## config.mk

```make
export PLATFORM = asap7
export DESIGN_NAME = mem_wb_stage
export DESIGN_NICKNAME = d
export VERILOG_FILES = /design/src/rtl/mem_wb_stage.sv
export SDC_FILE = /design/constraint.sdc
export NUM_CORES = 1
export LEC_CHECK = 0
export ABC_CLOCK_PERIOD_IN_PS = 350
export BUFFER_PORTS_ARGS = -buffer_cell BUFx2_ASAP7_75t_R
export CORE_ASPECT_RATIO = 1.1
export CORE_MARGIN = 0.75
export CORE_UTILIZATION = 55
export CORNER = BC
export CTS_CLUSTER_DIAMETER = 10
export DETAILED_ROUTE_END_ITERATION = 8
export PLACE_DENSITY = 0.85
export SYNTH_ARGS = -nofsm -noshare
export SYNTH_HDL_FRONTEND = slang
export SYNTH_SLANG_ARGS = --single-unit
```

## constraint.sdc

```tcl
# times in ps, capacitances in fF
create_clock -name clk -period 350 [get_ports clk]
set_input_delay 35 -clock clk [delete_from_list [all_inputs] [get_ports clk]]
set_output_delay 35 -clock clk [all_outputs]
set_load 5 [all_outputs]
```

## src/rtl/mem_wb_stage.sv

```systemverilog
// MEM->WB pipeline stage: valid/ready handshake, optional 2-entry skid buffer,
// synchronous flush and write-back data/enable selection from the head entry.
module mem_wb_stage #(
    parameter int DATA_W = 32,
    parameter int REG_AW = 5,
    parameter int SKID   = 1
) (
    input  logic              clk,
    input  logic              rst_n,
    input  logic              flush,
    input  logic              in_valid,
    output logic              in_ready,
    input  logic              in_reg_write,
    input  logic              in_mem_to_reg,
    input  logic [DATA_W-1:0] in_alu_result,
    input  logic [DATA_W-1:0] in_mem_data,
    input  logic [REG_AW-1:0] in_reg_dest,
    output logic              out_valid,
    input  logic              out_ready,
    output logic              out_reg_write,
    output logic              out_mem_to_reg,
    output logic [DATA_W-1:0] out_alu_result,
    output logic [DATA_W-1:0] out_mem_data,
    output logic [REG_AW-1:0] out_reg_dest,
    output logic [DATA_W-1:0] out_wb_data,
    output logic              out_wb_en,
    output logic [1:0]        occupancy
);

    typedef struct packed {
        logic              reg_write;
        logic              mem_to_reg;
        logic [DATA_W-1:0] alu_result;
        logic [DATA_W-1:0] mem_data;
        logic [REG_AW-1:0] reg_dest;
    } entry_t;

    typedef enum logic [1:0] {
        EMPTY = 2'd0,
        ONE   = 2'd1,
        TWO   = 2'd2
    } state_t;

    state_t state_q, state_d;
    entry_t head_q, head_d;
    entry_t skid_q, skid_d;
    entry_t in_entry;
    logic   in_fire;
    logic   out_fire;

    assign in_entry  = {in_reg_write, in_mem_to_reg, in_alu_result, in_mem_data, in_reg_dest};
    assign out_valid = (state_q != EMPTY);
    assign in_fire   = in_valid & in_ready;
    assign out_fire  = out_valid & out_ready;

    always_comb begin
        state_d = state_q;
        head_d  = head_q;
        skid_d  = skid_q;
        unique case (state_q)
            EMPTY: begin
                if (in_fire) begin
                    state_d = ONE;
                    head_d  = in_entry;
                end
            end
            ONE: begin
                if (in_fire && out_fire) begin
                    head_d = in_entry;
                end else if (in_fire) begin
                    // Only reachable with the skid buffer; without it in_ready implies out_ready here.
                    if (SKID != 0) begin
                        state_d = TWO;
                        skid_d  = in_entry;
                    end
                end else if (out_fire) begin
                    state_d = EMPTY;
                end
            end
            TWO: begin
                if (out_fire) begin
                    state_d = ONE;
                    head_d  = skid_q;
                end
            end
            default: state_d = EMPTY;
        endcase
        if (flush) begin
            state_d = EMPTY;
            head_d  = '0;
            skid_d  = '0;
        end
    end

    always_ff @(posedge clk or negedge rst_n) begin
        if (!rst_n) begin
            state_q <= EMPTY;
            head_q  <= '0;
            skid_q  <= '0;
        end else begin
            state_q <= state_d;
            head_q  <= head_d;
            skid_q  <= skid_d;
        end
    end

    generate
        if (SKID != 0) begin : g_skid
            logic in_ready_q;
            logic in_ready_d;

            always_comb begin
                in_ready_d = (state_d != TWO);
            end

            always_ff @(posedge clk or negedge rst_n) begin
                if (!rst_n) begin
                    in_ready_q <= 1'b1;
                end else begin
                    in_ready_q <= in_ready_d;
                end
            end

            assign in_ready = in_ready_q;
        end else begin : g_noskid
            assign in_ready = out_ready | ~out_valid;
        end
    endgenerate

    assign out_reg_write  = head_q.reg_write;
    assign out_mem_to_reg = head_q.mem_to_reg;
    assign out_alu_result = head_q.alu_result;
    assign out_mem_data   = head_q.mem_data;
    assign out_reg_dest   = head_q.reg_dest;
    assign out_wb_data    = head_q.mem_to_reg ? head_q.mem_data : head_q.alu_result;
    assign out_wb_en      = out_valid & head_q.reg_write & (head_q.reg_dest != '0);
    assign occupancy      = state_q;

endmodule

```

# Word level (Yosys, flattened, before mapping)

Index checks and enable logic that the tools add are counted.

Register bits: 145
Output and inout bits: 108

Equal/unequal tests: 7
Mux-type cells: 16
Reductions and logical operators: 9
Bitwise operators: 4

Operator list:

| kind               | number |
|---|---|
| $mux 71            | 7 |
| $pmux 71 s3        | 1 |
| $mux 32            | 1 |
| $mux 2             | 6 |
| $ne 3x3->1 const B | 3 |
| $pmux 2 s3         | 1 |
| $reduce_bool 2->1  | 3 |
| $reduce_bool 5->1  | 1 |
| $and 1x1->1        | 4 |
| $ne 2x2->1 const B | 2 |
| $reduce_and 4->1   | 1 |
| $reduce_bool 4->1  | 1 |
| $reduce_and 3->1   | 1 |
| $eq 2x1->1 const B | 1 |
| $eq 2x2->1 const B | 1 |
| $logic_not 2->1    | 1 |
| $logic_and 1x1->1  | 1 |

# Depth between registers and ports, before layout

Depth in word-level cells: 8
Mapped depth: 7

# Worst setup path before layout

OpenSTA, ideal clock, no wires.

Kind: reg-to-reg
From: register state_q[1] (netlist: occupancy[1])
To: register head_q (netlist bit out_alu_result[0])
Path buffers: 3
Setup time: 15.2 ps
Data arrival time: 174.9 ps
Required time: 334.8 ps
Cell stages (with the launch flop): 8
Slack: 159.9 ps
Path through: DFFASRHQNx1 -> INVx1 -> AO32x1 -> BUFx3 -> NOR2x1 -> BUFx3 -> BUFx4f -> OAI21x1

Cells in the longest elaborated chain, start to end: 5

RTL lines:

| item                       | line | RTL |
|---|---|---|
| start, declared            | 44   | `state_t state_q, state_d;` |
| start signal, assigned     | 101  | `state_q <= state_d;` |
| $reduce_bool 2->1          | 52   | `assign out_valid = (state_q != EMPTY);` |
| $and 1x1->1                | 54   | `assign out_fire = out_valid & out_ready;` |
| $logic_and 1x1->1          | 68   | `if (in_fire && out_fire) begin` |
| $ne 3x3->1 (no line)       | n/a  |  |
| $reduce_and 4->1 (no line) | n/a  |  |
| end signal, assigned       | 98   | `head_q <= '0;` |
| end signal, assigned       | 102  | `head_q <= head_d;` |
| end, declared              | 45   | `entry_t head_q, head_d;` |

Parallel ways exist; a longest one is shown, timed or not.
A chain may end at the register's enable or synchronous reset.

# Worst setup path in the final report

From: register head_q (netlist bit out_mem_to_reg)
To: output port out_wb_data[5]

Cells in the longest elaborated chain, start to end: 1

RTL lines:

| item          | line | RTL |
|---|---|---|
| $mux 32       | 135  | `assign out_wb_data = head_q.mem_to_reg ? head_q.mem_data : head_q.alu_result;` |
| end, declared | 25   | `output logic [DATA_W-1:0] out_wb_data,` |

Every way passes these cells.

==> reports/qor.yml <==
core_area_sq_um: 216.9
crit_path_top_delay_cell: "DFFASRHQNx1"
finalMaxSlewViolations: 0
synthCells: 894
end_kind: "output port"
relSlewSlack: 0.4422
clock_latency_ps: 66
cts-root-buf: "BUFx4"
wl_m3_um: 1576
routed_wirelength_um: 2932
instances_no_fill: 1434
cts-hold-fix-buffers: 112
top_register: "skid_q"
drc: 0
areaGrowthSynthToFinish_pct: 27.34
path_clk_slew_ps: 12
portBuffers: 183
drtIter0Drc: 337
fin_total_pwr_w: 0.001645
largest_reg_flops: 71
fin_nets: 1383
drt_pass1_iterations: 4
synth_cell_types: 23
reg2reg_to: "out_alu_result[6]"
cts_sinks: 145
ys_seq_elements: 145
final_common_cell: "BUFx2"
start_util: 0.5566
p_per_area_nw_per_um2: 10700
setup_viol: 0
hold_viol_final: 0
die_y_um: 17.04
cpLargestDelayFamily: "flip-flops"
die_w_um: 15.63
numCtsBuffers: 17
status: "finished, final reports clean"
post-dp-hpwl_um: 1851
start_kind: "flop"
finalCritPeriodShare: 0.8228
min_to: "skid_q[28]"
wl_m4_um: 381
grt_max_degree: 97
critPathRequiredTime_ps: 315
rows: 57
finalCriticalPeriod_ps: 288.0
cp_num_buf_inv: 2
timing.fmax_mhz: 3472
dp.cells: 1266
worst_slew_pin_slew_ps: 178.5
synthesis.area_sq_um: 120.7
reg2reg_setup_slack_ps: 91
antenna_left: 0
rsz0062_at_grt: "false"
ys.warnings.count: 1
hp-start: "in_mem_data[23]"
ir_worst_vdd_uv: 4949
vias: 10222
drv_cap: 0
die-area_sq_um: 266.3
first_global_vias: 9429
crit_chain: "BUFx3 > NAND2x1 > OA21x2 > BUFx2"
cp_max_fo: 17
leakage_nw: 68.59
cts_tree: "built"
ys_seq_area_frac: 0.4553
finClkSkew_ps: 6.872
cpPeakStageDelay_ps: 85
critical_path_class: "flop to output port"
holdPathStages: 3
vias_per_cell: 7.128
wire_per_inst_um: 2.045
syn_avg_cell_area_sq_um: 0.1351
num_antenna_cells: 0
postCtsSetupBuffers: 0
hold_path.class: "input port to flop"
grt_pass1_wl_um: 4631
grt_remaining_overflow: 0
cts.repair.resized: 0
track_usage: 0.1353
drive_gt1_frac: 0.3174
clk_path_buf_depth: 2
gp_congestion: 0.5578
tns_ps: 0
mostFrequentLayoutCells: "319 x BUFx2, 148 x INVx1, 145 x DFFASRHQNx1, 145 x TIEHIx1"
m2Wirelength_um: 890
ff2ff_path_depth: 5
ctsHtreeMaxLevel: 4
arrival_ps: 253
pin_count: 184
r2r-start: "occupancy[0]"
cells in the mapped netlist:
cell         instances  area (sq um)
BUFx4                4        0.4082
OR4x1                1        0.1021
OA211x2              2        0.2333
AO32x1              72         8.398
AND2x2               4        0.3499
AND4x1               1        0.1021
NOR2x1               2        0.1750
BUFx2               67         4.884
BUFx3                4        0.3499
AO31x2               1        0.2333
BUFx6f               9         1.312
NAND2x1             32         2.799
AND3x1               1       0.08748
INVx1              148         6.474
INVx2                2        0.1166
DFFASRHQNx1        145         54.97
TIEHIx1              1       0.04374
AOI21x1              1        0.1166
OR3x1              142         12.42
AO21x1              71         6.211
OA21x2              35         3.572
BUFx4f               7        0.8165
OAI21x1            142         16.56
logic make-up after synthesis:
logic type | synth area share
other | 0.0003623
AOI/OAI and AO/OA | 0.2926
DFF | 0.4553
and+or+nand+nor | 0.1328
buffers and inverters | 0.1189
layout make-up:
cell class	count	area [sq um]
Fill cell	1029	63.16
Inverter	150	6.605
Clock buffer	24	4.841
Clock inverter	8	0.7436
Tap cell	114	3.324
Sequential cell	145	54.97
Timing Repair Buffer	341	25.49
Tie cell	145	6.342
Multi-Input combinational cell	507	51.44
worst register-to-register path: cells and delay by family, from the launching register on:
| family | cells | stage delay [ps] |
|---|---|---|
| DFF | 1 | 54 |
| and+or+nand+nor | 1 | 89 |
| buffers and inverters | 2 | 70 |
| AOI/OAI and AO/OA | 2 | 30 |
power by group:
group / internal, W / switching (W)
Clock: 0.000404 / 0.000266
Combinational: 0.000182 / 0.000310
Sequential: 0.000449 / 0.0000348
metrics by stage:
step	hold slack (ps)	area [sq um]	worst slack, ps	utilization
3_5_place_dp	45.92	138.2	101.0	0.6374
4_1_cts	0.03221	152.0	65.43	0.7007
6_report	2.256	153.7	62.01	0.7088
3_3_place_gp	45.77	138.2	103.1	0.6374
2_1_floorplan	9.208	127.0	159.9	-
5_1_grt	0.06940	153.7	55.52	0.7088
how the worst max path moves through the flow:
stage | from | to | slack [ps] | depth (start not counted)
after global placement | occupancy[1] | occupancy[1] | 103 | 4
after global routing | out_mem_to_reg | out_wb_data[5] | 56 | 4
after CTS | out_mem_to_reg | out_wb_data[5] | 65 | 4
final | out_mem_to_reg | out_wb_data[5] | 62 | 4
after detailed placement | flush | out_alu_result[29] | 101 | 5
after floorplan | occupancy[1] | out_alu_result[0] | 160 | 7
routing by layer:
layer,vias up,track usage
M4,124,0.03498
M5,2,0.03110
M6,0,0
M1,3750,-
M7,-,0
M3,858,0.3005
M2,5488,0.2930
Power figures use the tool's default switching activity.
